This run uses the ASAP7 PDK with modified .lib files. The gates' delay, capacitance and power values were changed, so the results differ from those of the original ASAP7. The other PDK files (.lef, .gds, wire RC) are unchanged.

--- src/rtl/ahb_pkg.sv ---
// AHB protocol encodings shared by the arbiter and its helpers.
package ahb_pkg;

  localparam logic [1:0] HTRANS_IDLE   = 2'd0;
  localparam logic [1:0] HTRANS_BUSY   = 2'd1;
  localparam logic [1:0] HTRANS_NONSEQ = 2'd2;
  localparam logic [1:0] HTRANS_SEQ    = 2'd3;

  localparam logic [1:0] HRESP_OKAY  = 2'd0;
  localparam logic [1:0] HRESP_ERROR = 2'd1;
  localparam logic [1:0] HRESP_RETRY = 2'd2;
  localparam logic [1:0] HRESP_SPLIT = 2'd3;

  localparam logic [2:0] HBURST_SINGLE = 3'd0;
  localparam logic [2:0] HBURST_INCR   = 3'd1;
  localparam logic [2:0] HBURST_WRAP4  = 3'd2;
  localparam logic [2:0] HBURST_INCR4  = 3'd3;
  localparam logic [2:0] HBURST_WRAP8  = 3'd4;
  localparam logic [2:0] HBURST_INCR8  = 3'd5;
  localparam logic [2:0] HBURST_WRAP16 = 3'd6;
  localparam logic [2:0] HBURST_INCR16 = 3'd7;

  localparam int BEAT_W = 5;

  // Number of address phases in a burst; undefined-length bursts count as one
  // because they may be broken at any beat.
  function automatic logic [BEAT_W-1:0] burst_len(input logic [2:0] hburst);
    case (hburst)
      HBURST_WRAP4,  HBURST_INCR4:  burst_len = 5'd4;
      HBURST_WRAP8,  HBURST_INCR8:  burst_len = 5'd8;
      HBURST_WRAP16, HBURST_INCR16: burst_len = 5'd16;
      default:                      burst_len = 5'd1;
    endcase
  endfunction

endpackage

--- src/rtl/ahb_rr_pick.sv ---
// Rotating priority encoder: first set request strictly after ptr_i, with wrap.
// The pointer slot itself is scanned last, so a lone requester can be re-picked.
module ahb_rr_pick #(
  parameter  int NUM_MASTERS = 4,
  localparam int IW          = $clog2(NUM_MASTERS)
) (
  input  logic [NUM_MASTERS-1:0] req_i,
  input  logic [IW-1:0]          ptr_i,
  output logic                   valid_o,
  output logic [IW-1:0]          idx_o
);

  // Walk offsets from farthest to nearest so the nearest requester wins.
  always_comb begin
    valid_o = |req_i;
    idx_o   = '0;
    for (int off = NUM_MASTERS; off >= 1; off--) begin
      int unsigned slot;
      slot = (int'(ptr_i) + off) % NUM_MASTERS;
      if (req_i[IW'(slot)]) idx_o = IW'(slot);
    end
  end

endmodule

--- src/rtl/ahb_arbiter.sv ---
// AHB bus arbiter: round-robin grant, fixed bursts kept whole except on
// ERROR/RETRY/SPLIT, locked sequences honoured. Owner (HMASTER) trails the
// grant by one accepted cycle.
module ahb_arbiter #(
  parameter int NUM_MASTERS    = 4,
  parameter int MW             = 2,
  parameter int DEFAULT_MASTER = 0
) (
  input  logic                   HCLK,
  input  logic                   HRESETn,
  input  logic [NUM_MASTERS-1:0] HBUSREQ,
  input  logic [NUM_MASTERS-1:0] HLOCK,
  input  logic [1:0]             HTRANS,
  input  logic [2:0]             HBURST,
  input  logic                   HREADY,
  input  logic [1:0]             HRESP,
  output logic [NUM_MASTERS-1:0] HGRANT,
  output logic [MW-1:0]          HMASTER,
  output logic                   HMASTLOCK
);
  import ahb_pkg::*;

  localparam int                     IW      = $clog2(NUM_MASTERS);
  localparam logic [MW-1:0]          DEF_IDX = MW'(DEFAULT_MASTER);
  localparam logic [NUM_MASTERS-1:0] DEF_GNT = NUM_MASTERS'(1) << DEFAULT_MASTER;

  logic [MW-1:0]          gnt_idx_q,    gnt_idx_d;
  logic [MW-1:0]          rr_ptr_q,     rr_ptr_d;
  logic [NUM_MASTERS-1:0] hgrant_q,     hgrant_d;
  logic [MW-1:0]          hmaster_q,    hmaster_d;
  logic                   hmastlock_q,  hmastlock_d;
  logic [BEAT_W-1:0]      beats_left_q, beats_left_d;

  logic          resp_err, err_first, burst_busy, lock_hold, arb_point;
  logic          pick_valid;
  logic [IW-1:0] pick_idx;

  // SPLIT is handled exactly like RETRY; the first response cycle has HREADY low.
  assign resp_err  = (HRESP == HRESP_ERROR) || (HRESP == HRESP_RETRY) ||
                     (HRESP == HRESP_SPLIT);
  assign err_first = !HREADY && resp_err;

  // With one beat left the grant may move while that last SEQ is accepted;
  // a BUSY (or anything else) on the last beat still holds it.
  assign burst_busy = (beats_left_q > 5'd1) ||
                      ((beats_left_q == 5'd1) && (HTRANS != HTRANS_SEQ));

  // Registered lock keeps the grant one transfer past HLOCK dropping.
  assign lock_hold = HLOCK[gnt_idx_q[IW-1:0]] || hmastlock_q;

  assign arb_point = !lock_hold && ((HREADY && !burst_busy) || err_first);

  ahb_rr_pick #(.NUM_MASTERS(NUM_MASTERS)) u_pick (
    .req_i   (HBUSREQ),
    .ptr_i   (rr_ptr_q[IW-1:0]),
    .valid_o (pick_valid),
    .idx_o   (pick_idx)
  );

  // Beat tracking: error response wins over any load/decrement.
  always_comb begin
    beats_left_d = beats_left_q;
    if (err_first)
      beats_left_d = '0;
    else if (HREADY && (HTRANS == HTRANS_NONSEQ))
      beats_left_d = burst_len(HBURST) - 5'd1;
    else if (HREADY && (HTRANS == HTRANS_SEQ) && (beats_left_q != '0))
      beats_left_d = beats_left_q - 5'd1;
  end

  // Grant selection; idle bus parks on the default master without moving rr.
  always_comb begin
    gnt_idx_d = gnt_idx_q;
    rr_ptr_d  = rr_ptr_q;
    if (arb_point) begin
      if (pick_valid) begin
        gnt_idx_d = MW'(pick_idx);
        rr_ptr_d  = MW'(pick_idx);
      end else begin
        gnt_idx_d = DEF_IDX;
      end
    end
    hgrant_d = '0;
    hgrant_d[gnt_idx_d[IW-1:0]] = 1'b1;
  end

  // Ownership advances only on accepted cycles.
  always_comb begin
    hmaster_d   = hmaster_q;
    hmastlock_d = hmastlock_q;
    if (HREADY) begin
      hmaster_d   = gnt_idx_q;
      hmastlock_d = HLOCK[gnt_idx_q[IW-1:0]];
    end
  end

  // State registers, asynchronously reset to the default owner.
  always_ff @(posedge HCLK or negedge HRESETn) begin
    if (!HRESETn) begin
      gnt_idx_q    <= DEF_IDX;
      rr_ptr_q     <= DEF_IDX;
      hgrant_q     <= DEF_GNT;
      hmaster_q    <= DEF_IDX;
      hmastlock_q  <= 1'b0;
      beats_left_q <= '0;
    end else begin
      gnt_idx_q    <= gnt_idx_d;
      rr_ptr_q     <= rr_ptr_d;
      hgrant_q     <= hgrant_d;
      hmaster_q    <= hmaster_d;
      hmastlock_q  <= hmastlock_d;
      beats_left_q <= beats_left_d;
    end
  end

  assign HGRANT    = hgrant_q;
  assign HMASTER   = hmaster_q;
  assign HMASTLOCK = hmastlock_q;

endmodule

--- config.mk ---
export PLATFORM = asap7
export DESIGN_NAME = ahb_arbiter
export DESIGN_NICKNAME = d
export VERILOG_FILES = /design/src/rtl/ahb_pkg.sv /design/src/rtl/ahb_rr_pick.sv /design/src/rtl/ahb_arbiter.sv
export SDC_FILE = /design/constraint.sdc
export NUM_CORES = 1
export LEC_CHECK = 0
export ABC_CLOCK_PERIOD_IN_PS = 190
export BC_NLDM_LIB_FILES = /design/modified/asap7sc7p5t_AO_RVT_FF_nldm_211120.lib /design/modified/asap7sc7p5t_INVBUF_RVT_FF_nldm_220122.lib /design/modified/asap7sc7p5t_OA_RVT_FF_nldm_211120.lib /design/modified/asap7sc7p5t_SIMPLE_RVT_FF_nldm_211120.lib /design/modified/asap7sc7p5t_SEQ_RVT_FF_nldm_220123.lib
export BUFFER_PORTS_ARGS = -buffer_cell BUFx4_ASAP7_75t_R
export CELL_PAD_IN_SITES_DETAIL_PLACEMENT = 1
export CELL_PAD_IN_SITES_GLOBAL_PLACEMENT = 1
export CORE_MARGIN = 2
export CORE_UTILIZATION = 35
export CORNER = BC
export CTS_CLUSTER_SIZE = 20
export DETAILED_ROUTE_END_ITERATION = 12
export GPL_TIMING_DRIVEN = 1
export PLACE_DENSITY_LB_ADDON = 0.1
export SYNTH_ARGS = -nofsm -noshare
export SYNTH_HDL_FRONTEND = slang
export SYNTH_HIERARCHICAL = 1
export SYNTH_MINIMUM_KEEP_SIZE = 0
export SYNTH_SLANG_ARGS = --single-unit
export TNS_END_PERCENT = 1
--- constraint.sdc ---
# times in ps, capacitances in fF
create_clock -name HCLK -period 190 [get_ports HCLK]
set_input_delay 57 -clock HCLK [delete_from_list [all_inputs] [get_ports HCLK]]
set_output_delay 57 -clock HCLK [all_outputs]
set_load 0.5 [all_outputs]
--- asap7_excerpts/config.mk ---
# Some lines of asap7/config.mk
# The design's config.mk overrides what is set with ?=.
export DONT_USE_CELLS          = *x1p*_ASAP7* *xp*_ASAP7*
export DONT_USE_CELLS          += SDF* ICG*
export IO_PLACER_H             ?= M4
export IO_PLACER_V             ?= M5
export PLACE_DENSITY ?= 0.60
export MIN_ROUTING_LAYER       ?= M2
export MIN_CLK_ROUTING_LAYER   ?= M4
export MAX_ROUTING_LAYER       ?= M7
--- asap7_excerpts/tech.lef ---
# Some lines of asap7/lef/asap7_tech_1x_201209.lef
LAYER M2
  TYPE ROUTING ;
  DIRECTION HORIZONTAL ;
  WIDTH 0.018 ;
  PITCH 0.045 0.036 ;
END M2
LAYER M3
  TYPE ROUTING ;
  DIRECTION VERTICAL ;
  PITCH 0.036 ;
  WIDTH 0.018 ;
END M3
LAYER M4
  TYPE ROUTING ;
  DIRECTION HORIZONTAL ;
  PITCH 0.048 ;
  WIDTH 0.024 ;
END M4
LAYER M5
  TYPE ROUTING ;
  DIRECTION VERTICAL ;
  PITCH 0.048 ;
  WIDTH 0.024 ;
END M5
LAYER M6
  TYPE ROUTING ;
  DIRECTION HORIZONTAL ;
  PITCH 0.064 ;
  WIDTH 0.032 ;
END M6
LAYER M7
  TYPE ROUTING ;
  DIRECTION VERTICAL ;
  PITCH 0.064 ;
  WIDTH 0.032 ;
  TYPE ROUTING ;
  DIRECTION VERTICAL ;
END M7
# Some lines of asap7/lef/asap7sc7p5t_28_R_1x_220121a.lef
SITE asap7sc7p5t
  CLASS CORE ;
  SIZE 0.054 BY 0.270 ;
END asap7sc7p5t
--- asap7_excerpts/setRC.tcl ---
# Some lines of asap7/setRC.tcl
# kohm/um and fF/um, for estimates until the routed wires are extracted.
set_layer_rc -layer M2 -resistance 4.62311E-02 -capacitance 1.84542E-01
set_layer_rc -layer M3 -resistance 3.63251E-02 -capacitance 1.53955E-01
set_layer_rc -layer M4 -resistance 2.03083E-02 -capacitance 1.89434E-01
set_layer_rc -layer M5 -resistance 1.93005E-02 -capacitance 1.71593E-01
set_layer_rc -layer M6 -resistance 1.18619E-02 -capacitance 1.76146E-01
set_layer_rc -layer M7 -resistance 1.25311E-02 -capacitance 1.47030E-01
set_wire_rc -signal -resistance 3.23151E-02 -capacitance 1.73323E-01
set_wire_rc -clock -resistance 5.13971E-02 -capacitance 1.44549E-01
--- asap7_excerpts/modified/cells.lib ---
/* modified .lib: these are not the original PDK's values */
/* An excerpt, not the whole library; the values are the modified ones that the flow read. Cells:
   for some kinds of gate, the type with the most instances after synthesis of run 1. It also covers
   part of the worst setup path after synthesis of run 1. Some of that path's arcs have their delay
   table, with only the index points near the path's slews and loads. Where several tables fit an
   arc's edges, the slowest sets its delay; tables that set no delay on this path are left out. The
   other tables are samples, cut to their first index points. All files have the units and
   conditions of the first. Other cells, attributes and tables are omitted. */
/* /design/modified/asap7sc7p5t_AO_RVT_FF_nldm_211120.lib (modified) */
library (asap7sc7p5t_AO_RVT_FF_nldm_211120) {
  delay_model : table_lookup;
  capacitive_load_unit (1,ff);
  leakage_power_unit : "1pW";
  time_unit : "1ps";
  voltage_unit : "1V";
  nom_voltage : 0.77;
  lu_table_template (delay_template_7x7_x1) {
    variable_1 : input_net_transition;
    variable_2 : total_output_net_capacitance;
  }
  cell (AO21x1_ASAP7_75t_R) {
    area : 0.08748;
    leakage_power () {
      value : 84.4756;
    }
    pin (Y) {
      direction : output;
      function : "(A1 * A2) + (B)";
    }
    pin (A1) {
      direction : input;
      capacitance : 0.564207;
    }
    pin (A2) {
      direction : input;
      capacitance : 0.577097;
    }
    pin (B) {
      direction : input;
      capacitance : 0.577361;
    }
  }
  cell (AO21x2_ASAP7_75t_R) {
    area : 0.10206;
    pin (Y) {
      direction : output;
      function : "(A1 * A2) + (B)";
      timing () {
        related_pin : "B";
        timing_sense : positive_unate;
        timing_type : combinational;
        when : "(!A1 * A2)";
        cell_rise (delay_template_7x7_x1) {
          index_1 ("5, 10");
          index_2 ("1.44, 2.88, 5.76");
          values ( \
            "12.7683, 15.2124, 19.5935", \
            "14.4678, 16.91, 21.2939" \
          );
        }
      }
    }
    pin (A1) {
      direction : input;
      capacitance : 0.563868;
    }
    pin (A2) {
      direction : input;
      capacitance : 0.578358;
    }
    pin (B) {
      direction : input;
      capacitance : 0.578588;
    }
  }
  cell (AO32x1_ASAP7_75t_R) {
    area : 0.11664;
    pin (Y) {
      direction : output;
      function : "(A1 * A2 * A3) + (B1 * B2)";
      timing () {
        related_pin : "B1";
        timing_sense : positive_unate;
        timing_type : combinational;
        when : "(A1 * A2 * !A3 * B2)";
        cell_fall (delay_template_7x7_x1) {
          index_1 ("5, 10, 20");
          index_2 ("0.72, 1.44, 2.88");
          values ( \
            "22.0656, 24.6966, 29.1398", \
            "23.4747, 26.1339, 30.557", \
            "26.8151, 29.4713, 33.9031" \
          );
        }
      }
    }
    pin (A1) {
      direction : input;
      capacitance : 0.505899;
    }
    pin (A2) {
      direction : input;
      capacitance : 0.427461;
    }
    pin (A3) {
      direction : input;
      capacitance : 0.470878;
    }
    pin (B1) {
      direction : input;
      capacitance : 0.442177;
    }
    pin (B2) {
      direction : input;
      capacitance : 0.403211;
    }
  }
}
/* /design/modified/asap7sc7p5t_INVBUF_RVT_FF_nldm_220122.lib (modified) */
library (asap7sc7p5t_INVBUF_RVT_FF_nldm_211120) {
  lu_table_template (delay_template_7x7_x1) {
    variable_1 : input_net_transition;
    variable_2 : total_output_net_capacitance;
  }
  power_lut_template (power_template_7x7_x1) {
    variable_1 : input_transition_time;
    variable_2 : total_output_net_capacitance;
  }
  cell (BUFx6f_ASAP7_75t_R) {
    area : 0.1458;
    leakage_power () {
      value : 224.4;
    }
    pin (Y) {
      direction : output;
      function : "A";
      timing () {
        related_pin : "A";
        timing_sense : positive_unate;
        timing_type : combinational;
        cell_rise (delay_template_7x7_x1) {
          index_1 ("5, 10");
          index_2 ("2.88, 5.76");
          values ( \
            "13.1919, 15.1964", \
            "15.0511, 17.0455" \
          );
        }
      }
    }
    pin (A) {
      direction : input;
      capacitance : 1.19984;
    }
  }
  cell (INVx1_ASAP7_75t_R) {
    area : 0.04374;
    leakage_power () {
      value : 28.7023;
    }
    pin (Y) {
      direction : output;
      function : "!A";
      timing () {
        related_pin : "A";
        timing_sense : negative_unate;
        timing_type : combinational;
        cell_rise (delay_template_7x7_x1) {
          index_1 ("20, 40");
          index_2 ("0.72, 1.44, 2.88");
          values ( \
            "11.5528, 15.3676, 21.3788", \
            "15.4049, 20.4636, 28.5161" \
          );
        }
      }
      internal_power () {
        related_pin : "A";
        rise_power (power_template_7x7_x1) {
          index_1 ("5, 10, 20");
          index_2 ("0.72, 1.44, 2.88");
          values ( \
            "0.13738, 0.141489, 0.14486", \
            "0.132274, 0.134746, 0.137249", \
            "0.134057, 0.135024, 0.13583" \
          );
        }
      }
    }
    pin (A) {
      direction : input;
      capacitance : 0.615344;
    }
  }
}
/* /design/modified/asap7sc7p5t_OA_RVT_FF_nldm_211120.lib (modified) */
library (asap7sc7p5t_OA_RVT_FF_nldm_211120) {
  lu_table_template (delay_template_7x7_x1) {
    variable_1 : input_net_transition;
    variable_2 : total_output_net_capacitance;
  }
  power_lut_template (power_template_7x7_x1) {
    variable_1 : input_transition_time;
    variable_2 : total_output_net_capacitance;
  }
  cell (OA21x2_ASAP7_75t_R) {
    area : 0.10206;
    leakage_power () {
      value : 176.406;
    }
    pin (Y) {
      direction : output;
      function : "(A1 * B) + (A2 * B)";
      timing () {
        related_pin : "A1";
        timing_sense : positive_unate;
        timing_type : combinational;
        cell_rise (delay_template_7x7_x1) {
          index_1 ("5, 10");
          index_2 ("1.44, 2.88, 5.76");
          values ( \
            "13.2553, 15.4, 19.0736", \
            "14.4939, 16.6391, 20.3099" \
          );
        }
      }
      internal_power () {
        related_pin : "B";
        when : "(!A1 * A2)";
        rise_power (power_template_7x7_x1) {
          index_1 ("5, 10");
          index_2 ("1.44, 2.88");
          values ( \
            "0.170247, 0.178126", \
            "0.165621, 0.172977" \
          );
        }
      }
    }
    pin (A1) {
      direction : input;
      capacitance : 0.51942;
    }
    pin (A2) {
      direction : input;
      capacitance : 0.544732;
    }
    pin (B) {
      direction : input;
      capacitance : 0.53451;
    }
  }
}
/* /design/modified/asap7sc7p5t_SIMPLE_RVT_FF_nldm_211120.lib (modified) */
library (asap7sc7p5t_SIMPLE_RVT_FF_nldm_250407) {
  lu_table_template (delay_template_7x7) {
    variable_1 : input_net_transition;
    variable_2 : total_output_net_capacitance;
  }
  cell (AND2x2_ASAP7_75t_R) {
    area : 0.08748;
    cell_leakage_power : 72.1977;
    leakage_power () {
      value : 72.1977;
    }
    pin (Y) {
      direction : output;
      function : "(A * B)";
      timing () {
        related_pin : "B";
        timing_sense : positive_unate;
        timing_type : combinational;
        cell_fall (delay_template_7x7) {
          index_1 ("5, 10, 20");
          index_2 ("1.44, 2.88, 5.76");
          values ( \
            "11.2828, 13.0998, 16.1943", \
            "12.6129, 14.4301, 17.5274", \
            "15.2034, 17.0081, 20.1191" \
          );
        }
      }
    }
    pin (A) {
      direction : input;
      capacitance : 0.661667;
    }
    pin (B) {
      direction : input;
      capacitance : 0.675103;
    }
  }
  cell (AND4x1_ASAP7_75t_R) {
    area : 0.10206;
    pin (Y) {
      direction : output;
      function : "(A * B * C * D)";
      timing () {
        related_pin : "B";
        timing_sense : positive_unate;
        timing_type : combinational;
        cell_rise (delay_template_7x7) {
          index_1 ("10, 20");
          index_2 ("0.72, 1.44");
          values ( \
            "17.211, 19.5485", \
            "18.8056, 21.1382" \
          );
        }
      }
    }
    pin (A) {
      direction : input;
      capacitance : 0.76938;
    }
    pin (B) {
      direction : input;
      capacitance : 0.718215;
    }
    pin (C) {
      direction : input;
      capacitance : 0.71617;
    }
    pin (D) {
      direction : input;
      capacitance : 0.737166;
    }
  }
  cell (NAND2x1_ASAP7_75t_R) {
    area : 0.08748;
    cell_leakage_power : 113.185;
    leakage_power () {
      value : 113.185;
    }
    pin (Y) {
      direction : output;
      function : "(!A) + (!B)";
      timing () {
        related_pin : "A";
        timing_sense : negative_unate;
        timing_type : combinational;
        cell_rise (delay_template_7x7) {
          index_1 ("5, 10, 20");
          index_2 ("0.72, 1.44, 2.88");
          values ( \
            "7.75494, 9.7572, 13.6493", \
            "9.39398, 11.4082, 15.3268", \
            "12.2943, 14.6909, 18.764" \
          );
        }
      }
    }
    pin (A) {
      direction : input;
      capacitance : 1.21925;
    }
    pin (B) {
      direction : input;
      capacitance : 1.22102;
    }
  }
  cell (NOR2x1_ASAP7_75t_R) {
    area : 0.08748;
    cell_leakage_power : 66.9744;
    leakage_power () {
      value : 66.9744;
    }
    pin (Y) {
      direction : output;
      function : "(!A * !B)";
      timing () {
        related_pin : "A";
        timing_sense : negative_unate;
        timing_type : combinational;
        cell_rise (delay_template_7x7) {
          index_1 ("5, 10, 20");
          index_2 ("0.72, 1.44, 2.88");
          values ( \
            "7.20765, 9.21438, 13.1393", \
            "8.5023, 10.5731, 14.5176", \
            "10.1702, 12.6392, 17.0222" \
          );
        }
      }
    }
    pin (A) {
      direction : input;
      capacitance : 1.18749;
    }
    pin (B) {
      direction : input;
      capacitance : 1.20357;
    }
  }
  cell (OR3x1_ASAP7_75t_R) {
    area : 0.08748;
    cell_leakage_power : 93.9206;
    leakage_power () {
      value : 93.9206;
    }
    pin (Y) {
      direction : output;
      function : "(A) + (B) + (C)";
      timing () {
        related_pin : "A";
        timing_sense : positive_unate;
        timing_type : combinational;
        cell_rise (delay_template_7x7) {
          index_1 ("5, 10, 20");
          index_2 ("0.72, 1.44, 2.88");
          values ( \
            "13.4805, 16.2892, 21.5538", \
            "15.3795, 18.1918, 23.4665", \
            "17.9734, 20.8262, 26.1731" \
          );
        }
      }
    }
    pin (A) {
      direction : input;
      capacitance : 0.843267;
    }
    pin (B) {
      direction : input;
      capacitance : 0.791011;
    }
    pin (C) {
      direction : input;
      capacitance : 0.833686;
    }
  }
  cell (TIEHIx1_ASAP7_75t_R) {
    area : 0.04374;
    cell_leakage_power : 0.761064;
    leakage_power () {
      value : 0.761064;
    }
    pin (H) {
      direction : output;
      function : "1";
    }
  }
  cell (XNOR2x2_ASAP7_75t_R) {
    area : 0.16038;
    cell_leakage_power : 118.861;
    leakage_power () {
      value : 118.861;
    }
    pin (Y) {
      direction : output;
      function : "(A * B) + (!A * !B)";
      timing () {
        related_pin : "A";
        timing_sense : non_unate;
        timing_type : combinational;
        cell_rise (delay_template_7x7) {
          index_1 ("5, 10");
          index_2 ("1.44, 2.88");
          values ( \
            "15.5515, 17.252", \
            "16.418, 18.1226" \
          );
        }
      }
    }
    pin (A) {
      direction : input;
      capacitance : 1.28787;
    }
    pin (B) {
      direction : input;
      capacitance : 1.20706;
    }
  }
}
/* /design/modified/asap7sc7p5t_SEQ_RVT_FF_nldm_220123.lib (modified) */
library (asap7sc7p5t_SEQ_RVT_FF_nldm_220123) {
  lu_table_template (delay_template_7x7) {
    variable_1 : input_net_transition;
    variable_2 : total_output_net_capacitance;
  }
  power_lut_template (passive_power_template_7x1) {
    variable_1 : input_transition_time;
  }
  cell (DFFASRHQNx1_ASAP7_75t_R) {
    area : 0.37908;
    leakage_power () {
      value : 156.35;
    }
    pin (QN) {
      direction : output;
      function : "IQN";
      timing () {
        related_pin : "CLK";
        timing_sense : non_unate;
        timing_type : rising_edge;
        cell_rise (delay_template_7x7) {
          index_1 ("5, 10");
          index_2 ("0.72, 1.44");
          values ( \
            "26.5996, 29.1426", \
            "27.6905, 30.2407" \
          );
        }
      }
    }
    pin (CLK) {
      direction : input;
      capacitance : 0.568562;
      internal_power () {
        when : "(!D * !RESETN * !SETN * !QN)";
        rise_power (passive_power_template_7x1) {
          index_1 ("5, 10, 20");
          values ( \
            "0.32112, 0.316474, 0.311973" \
          );
        }
      }
    }
    pin (D) {
      direction : input;
      capacitance : 0.704475;
    }
    pin (RESETN) {
      direction : input;
      capacitance : 0.907287;
    }
    pin (SETN) {
      direction : input;
      capacitance : 1.31584;
    }
    ff (IQN,IQNN) {
      clear : "!SETN";
      clocked_on : "CLK";
      next_state : "!D";
      preset : "!RESETN";
    }
  }
}
Results with the modified .lib:
Cells and area after synthesis of run 1, for the excerpt's cell types:

Instances and area
* INVx1: count 20, area of all instances 0.875 µm²
* DFFASRHQNx1: count 16, area of all instances 6.065 µm²
* OA21x2: count 12, area of all instances 1.225 µm²
* NAND2x1: count 9, area of all instances 0.787 µm²
* AO21x1: count 8, area of all instances 0.700 µm²
* AND2x2: count 6, area of all instances 0.525 µm²
* AND4x1: count 4, area of all instances 0.408 µm²
* AO21x2: count 4, area of all instances 0.408 µm²
* OR3x1: count 4, area of all instances 0.350 µm²
* BUFx6f: count 2, area of all instances 0.292 µm²
* NOR2x1: count 2, area of all instances 0.175 µm²
* XNOR2x2: count 1, area of all instances 0.160 µm²
* AO32x1: count 1, area of all instances 0.117 µm²
* TIEHIx1: count 1, area of all instances 0.044 µm²
* other types (14): count 31, area of all instances 3.426 µm²
* all cells: count 121, area of all instances 15.557 µm²

Worst setup path after synthesis of run 1, arc by arc:

Ideal clock, no wire load.

* path kind: in2reg
* arrival at the input port: 57.0 ps

Arcs
* AND2x2: pins B to Y, edge in and out fall to fall, slew at the input 0.0 ps, output load 0.58 fF, cell delay 8.9 ps
* AO21x1: pins B to Y, edge in and out fall to fall, slew at the input 4.8 ps, output load 0.44 fF, cell delay 15.2 ps
* AO32x1: pins B1 to Y, edge in and out fall to fall, slew at the input 6.4 ps, output load 0.58 fF, cell delay 21.9 ps
* AO21x1: pins B to Y, edge in and out fall to fall, slew at the input 8.7 ps, output load 3.77 fF, cell delay 25.8 ps
* INVx1: pins A to Y, edge in and out fall to rise, slew at the input 23.1 ps, output load 0.72 fF, cell delay 12.1 ps
* AND4x1: pins B to Y, edge in and out rise to rise, slew at the input 14.3 ps, output load 0.57 fF, cell delay 17.4 ps
* AO21x2: pins B to Y, edge in and out rise to rise, slew at the input 8.0 ps, output load 0.70 fF, cell delay 12.5 ps

* arrival: 170.9 ps
* required time: 179.4 ps
* slack: 8.5 ps

Results with the modified .lib:
==> impl_metrics.tcl, run 1 <==
set metrics [dict create \
    p_per_area_nw_per_um2 27200 \
    finalHoldViolCount 0 \
    gp_congestion 0.525 \
    wl_m2_microns 128 \
    synthDistinctLibCells 28 \
    mostFrequentLayoutCells "BUFx4, INVx1, DFFASRHQNx1, TIEHIx1, OA21x2" \
    drt_iter0_markers 50 \
    routed-wl-m4_microns 14 \
    row_count 24 \
    core-area_sq_um 42.7 \
    m3_length_microns 169 \
    slew_viol_final 0 \
    yosysWarningCount 33 \
    stdcell_area_sq_um 20.6 \
    die_y_microns 10.7 \
    post_drt_wl_per_cell_microns 1.58 \
    p_clk_share_pct 9.7 \
    worstPathArrival_ps 214 \
    syn_area_sq_um 15.6 \
    syn2layout_area_growth_pct 32.2 \
    nets 187 \
    end_kind "flip-flop" \
    drive_above_1_share_pct 43.1 \
    setup_viol 0 \
    synth_ff_type "DFFASRHQNx1" \
    clock_sinks 16 \
    grtUsageTotal_pct 3.92 \
    period_needed_ps 177 \
    yosysSeqAreaShare_pct 39.0 \
    drt_pre_antenna_iters 2 \
    pwr-share-seq_pct 37.9 \
    cts_tree "built" \
    status "complete, no violations" \
    critPathKind "flip-flop to flip-flop" \
    rsz0062_at_grt "false" \
    final_common_cell "BUFx4" \
    vias_per_cell 5.45 \
    die_x_microns 10.7 \
    hold_path.class "flip-flop to flip-flop" \
    initial_core_util_pct 36.4 \
    cp.required_ps 227 \
    p_sw_uw 234 \
    h-tree-depth 1 \
    power_frac_comb_pct 52.4 \
    whs_path_depth 1 \
    period_share_pct 93.1 \
    clk_pin_slew_ps 25 \
    io_buffers 23 \
    fmax_ghz 5.66 \
    drt-total-wl_microns 339 \
    switching_share_pct 41.8 \
    async_flop_share_pct 100 \
    syn_inst 121 \
    slew_headroom_pct 85.2 \
    fillers 306 \
    grt_pass1_wl_microns 573 \
    die_area_sq_um 114 \
    ios 25 \
    globalRoute.totalOverflow 0 \
    intPower_uw 326 \
    cts_buffers 3 \
    ant_nets 0 \
    ys_ff_latch 16 \
    diodes 0 \
    p_leak_nw 10.6 \
    ir_drop_uv 3510 \
    clock-skew-final_ps 2.59 \
    cpMaxStageDelayCell "DFFASRHQNx1" \
    place_area_sq_um 20.3 \
    clk_latency_ps 38 \
    ctsLongestPathBuffers 2 \
    crit_path_max_fanout 5 \
    avgSynthCellArea_sq_um 0.129 \
    grt_pass1_vias 1237 \
    cp_cell_sequence "INVx2, INVx3, OR3x1, OA211x2, AOI21x1, INVx1, AND4x1, AO21x2" \
    startpoint_type "flip-flop" \
    worst_pin_slew_ps 47.2 \
    num_vias 1171 \
    worst-r2r-cell-count 8 \
    clockRootBuffer "BUFx2" \
    cap_violations 0 \
    final_util_pct 48.2 \
    grt_max_degree 17 \
    drc 0 \
    dp_hpwl_microns 284 \
    critical-path-max-stage-delay_ps 34 \
]
-- synthesized netlist by cell type, drive strengths merged (2+ instances only) --
cell type | number | area share, %
AND2 | 6 | 3.4
AOI21 | 4 | 3.0
NOR2 | 2 | 1.1
AO21 | 12 | 7.1
BUF | 5 | 3.6
OA21 | 12 | 7.9
DFFASRHQN | 16 | 39
OAI22 | 3 | 2.8
OR3 | 4 | 2.2
OAI21 | 4 | 3.0
INV | 25 | 7.7
NAND2 | 9 | 5.1
AND3 | 3 | 1.7
OA211 | 4 | 3.0
AND4 | 4 | 2.6
-- routing by layer --
| layer | GRT usage [%] | part of all wire (%) | vias to the layer above |
|---|---|---|---|
| M1 | - | - | 480 |
| M2 | 7.75 | 38 | 631 |
| M3 | 8.25 | 50 | 38 |
| M4 | 1.15 | 4.1 | 22 |
| M5 | 1.88 | 7.7 | 0 |
| M6 | 0 | 0 | 0 |
| M7 | 0 | 0 | - |
-- layout make-up --
type	count	area, sq um	share of cell area, %
Timing Repair Buffer	33	3.28	15.9
Clock buffer	3	0.219	1.06
Inverter	25	1.21	5.88
Tie cell	16	0.700	3.40
Multi-Input combinational cell	74	7.70	37.4
Tap cell	48	1.40	6.80
Sequential cell	16	6.07	29.5
-- cell families (layout without fill, tap and decap cells) --
kind of cell           Yosys count  count (layout)  share of synthesized area [%]
AND/OR/NAND/NOR                 31              31                           18.5
other                            1              16                          0.281
AO/OA/AOI/OAI                   42              42                           30.0
buffers and inverters           30              61                           11.2
XOR/XNOR                         1               1                           1.03
flip-flops                      16              16                           39.0
-- sequential cells by signal, summed over array words and instances, names as in the netlist --
| name | flops |
|---|---|
| HMASTLOCK | 1 |
| rr_ptr_q | 2 |
| HMASTER | 2 |
| HGRANT | 4 |
| gnt_idx_q | 2 |
| beats_left_q | 5 |
-- power groups by stage --
stage          Sequential, mW  Clock (mW)  Combinational [mW]
3_3_place_gp            0.215           0               0.294
5_1_grt                 0.216      0.0595               0.315
2_1_floorplan           0.201           0               0.242
4_1_cts                 0.213      0.0573               0.298
3_5_place_dp            0.216           0               0.297
6_report                0.212      0.0543               0.294
-- stage by stage --
stage               power (mW)  setup slack (ps)  TNS [ps]  hold slack (ps)  instances
finish                   0.560              13.2         0             30.2        215
global route             0.591              6.71         0             29.6        215
CTS                      0.568              4.05         0             30.3        215
detailed placement       0.513             -15.6     -76.8             29.9        212
global placement         0.509             -13.6     -65.0             28.8        212
floorplan                0.442              8.47         0             27.8        136
-- repair_timing --
item	in CTS	in global routing
endpoints found under the setup margin	0	1
hold buffers	0	0
setup buffers	0	0
gates resized for setup	0	1
-- worst max-delay path, delay by kind of cell (launching register included) --
family / cells / cell delay (ps)
buf+inv: 3 / 38
compound gates: 3 / 63
simple gates: 2 / 39
flops: 1 / 34
-- worst paths after layout --
| check | start | end | slack [ps] |
|---|---|---|---|
| worst min register to register | HMASTLOCK | HMASTLOCK | 30 |
| min in group asynchronous | HRESETn | beats_left_q[0] | 31 |
| worst min-delay path | HMASTLOCK | HMASTLOCK | 30 |
| worst max-delay path | rr_ptr_q[1] | HGRANT[1] | 13 |
| worst max register to register | rr_ptr_q[1] | HGRANT[1] | 13 |
| max in group asynchronous | HRESETn | HGRANT[0] | 137 |
Note: power is estimated with default switching activity, not from simulation.
==> run 2, diff against run 1 <==
REMOVE_ABC_BUFFERS = 1   (was not set)
Results with the modified .lib:
==> impl_metrics.tcl, run 2 (synthesis results as in run 1) <==
set metrics [dict create \
    status "complete, no violations" \
    cp_cell_sequence "INVx2, INVx3, OR3x1, OA211x2, AOI21x1, INVx1, AND4x1, AO21x2" \
    finalHoldViolCount 0 \
    r2r_start "rr_ptr_q[1]" \
    clock-skew-final_ps 2.90 \
    cpMaxStageDelayCell "DFFASRHQNx1" \
    grt_pass1_vias 1211 \
    clockRootBuffer "BUFx2" \
    fmax_ghz 5.63 \
    fillers 314 \
    drive_above_1_share_pct 43.1 \
    final_common_cell "BUFx4" \
    drt-total-wl_microns 338 \
    worst_pin_slew_ps 45.4 \
    critPathKind "flip-flop to flip-flop" \
    startpoint_type "flip-flop" \
    crit_path_start "rr_ptr_q[1]" \
    final.setup.tns_ps 0 \
    ir_drop_uv 4230 \
    die_y_microns 10.7 \
    dp_hpwl_microns 280 \
    top_register "beats_left_q" \
    diodes 0 \
    seq_area_sq_um 6.07 \
    grt_max_degree 17 \
    cts_tree "built" \
    die_area_sq_um 114 \
    ant_nets 0 \
    largest_reg_flops 5 \
    initial_core_util_pct 36.4 \
    row_count 24 \
    drt_iter0_markers 12 \
    whs_ps 29.4 \
    ctsLongestPathBuffers 2 \
    grt_most_used_layer "M2" \
    place_area_sq_um 20.3 \
    multiInputGateArea_sq_um 7.70 \
    cp.required_ps 227 \
    clk_latency_ps 39 \
    cts_buffers 3 \
    mostFrequentLayoutCells "BUFx4, INVx1, DFFASRHQNx1, TIEHIx1, OA21x2" \
    period_needed_ps 178 \
    setup_viol 0 \
    fin_ws_ps 12.4 \
    globalRoute.totalOverflow 0 \
    syn2layout_area_growth_pct 32.1 \
    slew_viol_final 0 \
    grt_use_m2_pct 9.11 \
    grtUsagem4_pct 1.40 \
    io_buffers 23 \
    ios 25 \
    clock_sinks 16 \
    gp_congestion 0.525 \
    cts_setup_buffers 0 \
    p_leak_nw 10.5 \
    grt_use_m3_pct 7.24 \
    drc 0 \
    critical-path-max-stage-delay_ps 35 \
    period_share_pct 93.5 \
    core-area_sq_um 42.7 \
    cap_violations 0 \
    num_vias 1172 \
    grt_pass1_wl_microns 577 \
    path_delay_family "compound AO/OA/AOI/OAI gates" \
    crit_path_max_fanout 5 \
    p_per_area_nw_per_um2 27500 \
    die_x_microns 10.7 \
    hp-start "HMASTLOCK" \
    stdcell_area_sq_um 20.5 \
    vias_per_cell 5.45 \
    drt_pre_antenna_iters 2 \
    h-tree-depth 1 \
    rsz0062_at_grt "false" \
    place_ws_ps -13.7 \
    post_drt_wl_per_cell_microns 1.57 \
    worstPathArrival_ps 215 \
    grtUsageTotal_pct 3.88 \
    slew_headroom_pct 85.8 \
    clk_pin_slew_ps 27 \
    hold_path.class "flip-flop to flip-flop" \
    nets 186 \
    worst-path-buf-inv 3 \
    cts_hold_buf 0 \
    end_kind "flip-flop" \
]
-- run 2: changes by cell type in the layout (fill, tap and decap cells not counted), sizes merged --
| cell | change |
|---|---|
| INV | +1 |
| BUF | -1 |
-- run 2: routing by layer --
| layer | up-vias | wire (microns) |
|---|---|---|
| M1 | 479 | - |
| M2 | 641 | 149 |
| M3 | 40 | 154 |
| M4 | 12 | 23 |
| M5 | 0 | 12 |
| M6 | 0 | 0 |
| M7 | - | 0 |
-- run 2: timing repair --
item / 4_1_cts / 5_1_grt
gates resized for setup: 0 / 1
endpoints found under the setup margin: 0 / 2
endpoints found under the hold margin: 0 / 0
-- run 2: where the power goes --
| part | switching (mW) | internal (mW) | leakage (nW) | total (mW) |
|---|---|---|---|---|
| Combinational | 0.156 | 0.142 | 8.87 | 0.298 |
| Clock | 0.0444 | 0.0151 | 0.141 | 0.0595 |
| Sequential | 0.0376 | 0.169 | 1.47 | 0.207 |
| Total | 0.238 | 0.327 | 10.5 | 0.565 |
-- run 2: path summary, 6_finish.rpt --
path | cells past startpoint | endpoint | slack (ps)
min | 1 | HMASTLOCK | 29
min reg2reg | 1 | HMASTLOCK | 29
min in group asynchronous | 1 | gnt_idx_q[0] | 31
max | 8 | HGRANT[1] | 12
max in group asynchronous | 1 | HGRANT[0] | 139
max reg2reg | 8 | HGRANT[1] | 12
-- run 2: cell type report --
cell class / instances / area share [%]
clock buffers: 3 / 1.06
clock inverters: 1 / 0.284
inverters: 25 / 5.89
multi-input cells: 74 / 37.5
flip-flops and latches: 16 / 29.5
well taps: 48 / 6.81
tie cells: 16 / 3.41
repair buffers: 32 / 15.5
-- run 2: per-stage QoR --
step	total power, mW	utilization, %	instances
2_1_floorplan	0.428	-	131
3_3_place_gp	0.507	47.4	211
3_5_place_dp	0.511	47.4	211
4_1_cts	0.570	48.1	215
5_1_grt	0.594	48.1	215
6_report	0.565	48.1	215
==> run 3, diff against run 2 <==
SETUP_SLACK_MARGIN = 30.0   (was not set)
Results with the modified .lib:
==> impl_metrics.tcl, run 3 (synthesis results as in run 1) <==
set metrics [dict create \
    status "complete, no violations" \
    drc 0 \
    p_leak_nw 10.5 \
    period_share_pct 90.4 \
    nets 187 \
    routed-wl-m4_microns 23 \
    final.setup.tns_ps 0 \
    grtUsageTotal_pct 3.89 \
    core-area_sq_um 42.7 \
    end_kind "flip-flop" \
    fillers 315 \
    slew_headroom_pct 86.1 \
    r2r_start "rr_ptr_q[1]" \
    drt_pre_antenna_iters 2 \
    grt_pass1_vias 1218 \
    whs_ps 29.4 \
    clk_pin_slew_ps 27 \
    drt_iter0_markers 11 \
    place_area_sq_um 20.3 \
    die_y_microns 10.7 \
    worst_pin_slew_ps 44.5 \
    pwr-share-seq_pct 36.5 \
    cts_hold_buf 0 \
    hp-start "HMASTLOCK" \
    vias_per_cell 5.49 \
    path_delay_family "compound AO/OA/AOI/OAI gates" \
    stdcell_area_sq_um 20.6 \
    crit_path_start "rr_ptr_q[1]" \
    wl_m2_microns 148 \
    intPower_uw 330 \
    m3_length_microns 152 \
    worst-path-buf-inv 3 \
    top_register "beats_left_q" \
    total_power_uw 569 \
    post_drt_wl_per_cell_microns 1.56 \
    critPathKind "flip-flop to flip-flop" \
    period_needed_ps 172 \
    gp_congestion 0.525 \
    h-tree-depth 1 \
    cts_tree "built" \
    cap_violations 0 \
    p_per_area_nw_per_um2 27600 \
    placed_cells 211 \
    die_x_microns 10.7 \
    grt_pass1_wl_microns 579 \
    fmax_ghz 5.82 \
    final_common_cell "BUFx4" \
    clock_sinks 16 \
    grt_max_degree 17 \
    num_vias 1186 \
    globalRoute.totalOverflow 0 \
    critical-path-max-stage-delay_ps 37 \
    diodes 0 \
    final_util_pct 48.4 \
    finalHoldViolCount 0 \
    drt-total-wl_microns 336 \
    cts_buffers 3 \
    crit_path_max_fanout 5 \
    row_count 24 \
    cp.required_ps 227 \
    final_cells 216 \
    die_area_sq_um 114 \
    ios 25 \
    p_clk_share_pct 10.4 \
    clockRootBuffer "BUFx2" \
    clock-skew-final_ps 2.94 \
    switching_share_pct 42.0 \
    clk_latency_ps 39 \
    startpoint_type "flip-flop" \
    ctsLongestPathBuffers 2 \
    cpMaxStageDelayCell "DFFASRHQNx1" \
    hold_path.class "flip-flop to flip-flop" \
    drive_above_1_share_pct 43.5 \
    ant_nets 0 \
    place_ws_ps -13.7 \
    setup_viol 0 \
    rsz0062_at_grt "true" \
    dp_hpwl_microns 280 \
    initial_core_util_pct 36.4 \
    worstPathArrival_ps 209 \
    p_sw_uw 239 \
    power_frac_comb_pct 53.1 \
    ir_drop_uv 4250 \
    io_buffers 23 \
    cp_cell_sequence "INVx3, INVx3, OR3x1, OA211x2, AOI21x1, INVx1, AND4x1, AO21x2" \
    slew_viol_final 0 \
    syn2layout_area_growth_pct 32.7 \
    largest_reg_flops 5 \
    worst_path_most_repeated_cell "INVx3" \
    mostFrequentLayoutCells "BUFx4, INVx1, DFFASRHQNx1, TIEHIx1, OA21x2" \
    fin_ws_ps 18.3 \
]
-- run 3: cell types whose count changed in the layout (fill, tap and decap cells not counted) --
cell / change
BUFx3: +1
INVx2: -1
INVx3: +1
-- run 3: timing repair --
action | 4_1_cts | 5_1_grt
pin swaps | 3 | 0
resized for setup | 2 | 0
setup endpoints to repair | 10 | 12
setup buffers | 1 | 0
-- run 3: final timing paths --
| check | to | cells past startpoint | slack (ps) |
|---|---|---|---|
| worst max-delay path | HGRANT[1] | 8 | 18 |
| worst min-delay path | HMASTLOCK | 1 | 29 |
| worst max register to register | HGRANT[1] | 8 | 18 |
| worst min register to register | HMASTLOCK | 1 | 29 |
| max in group asynchronous | HGRANT[0] | 1 | 139 |
| min in group asynchronous | gnt_idx_q[0] | 1 | 31 |
-- run 3: final cells by class --
| cell class | instances | area, sq um | area share (%) |
|---|---|---|---|
| timing repair buffer | 33 | 3.28 | 15.9 |
| sequential | 16 | 6.07 | 29.4 |
| clock buffer | 3 | 0.219 | 1.06 |
| clock inverter | 1 | 0.0583 | 0.282 |
| inverter | 25 | 1.22 | 5.93 |
| multi-input combinational | 74 | 7.70 | 37.3 |
| tap | 48 | 1.40 | 6.78 |
| tie | 16 | 0.700 | 3.39 |
-- run 3: power by group through the flow --
stage	combinational (mW)	clock (mW)	sequential, mW
final	0.302	0.0594	0.208
after global routing	0.324	0.0641	0.211
after CTS	0.306	0.0614	0.208
after detailed placement	0.301	0	0.210
after global placement	0.298	0	0.209
after floorplan	0.217	0	0.211
-- run 3: per-layer routing --
| metal | part of all wire (%) | GRT usage [%] |
|---|---|---|
| M7 | 0 | 0 |
| M6 | 0 | 0 |
| M5 | 3.6 | 1.14 |
| M4 | 6.8 | 1.40 |
| M3 | 45 | 7.29 |
| M2 | 44 | 9.11 |
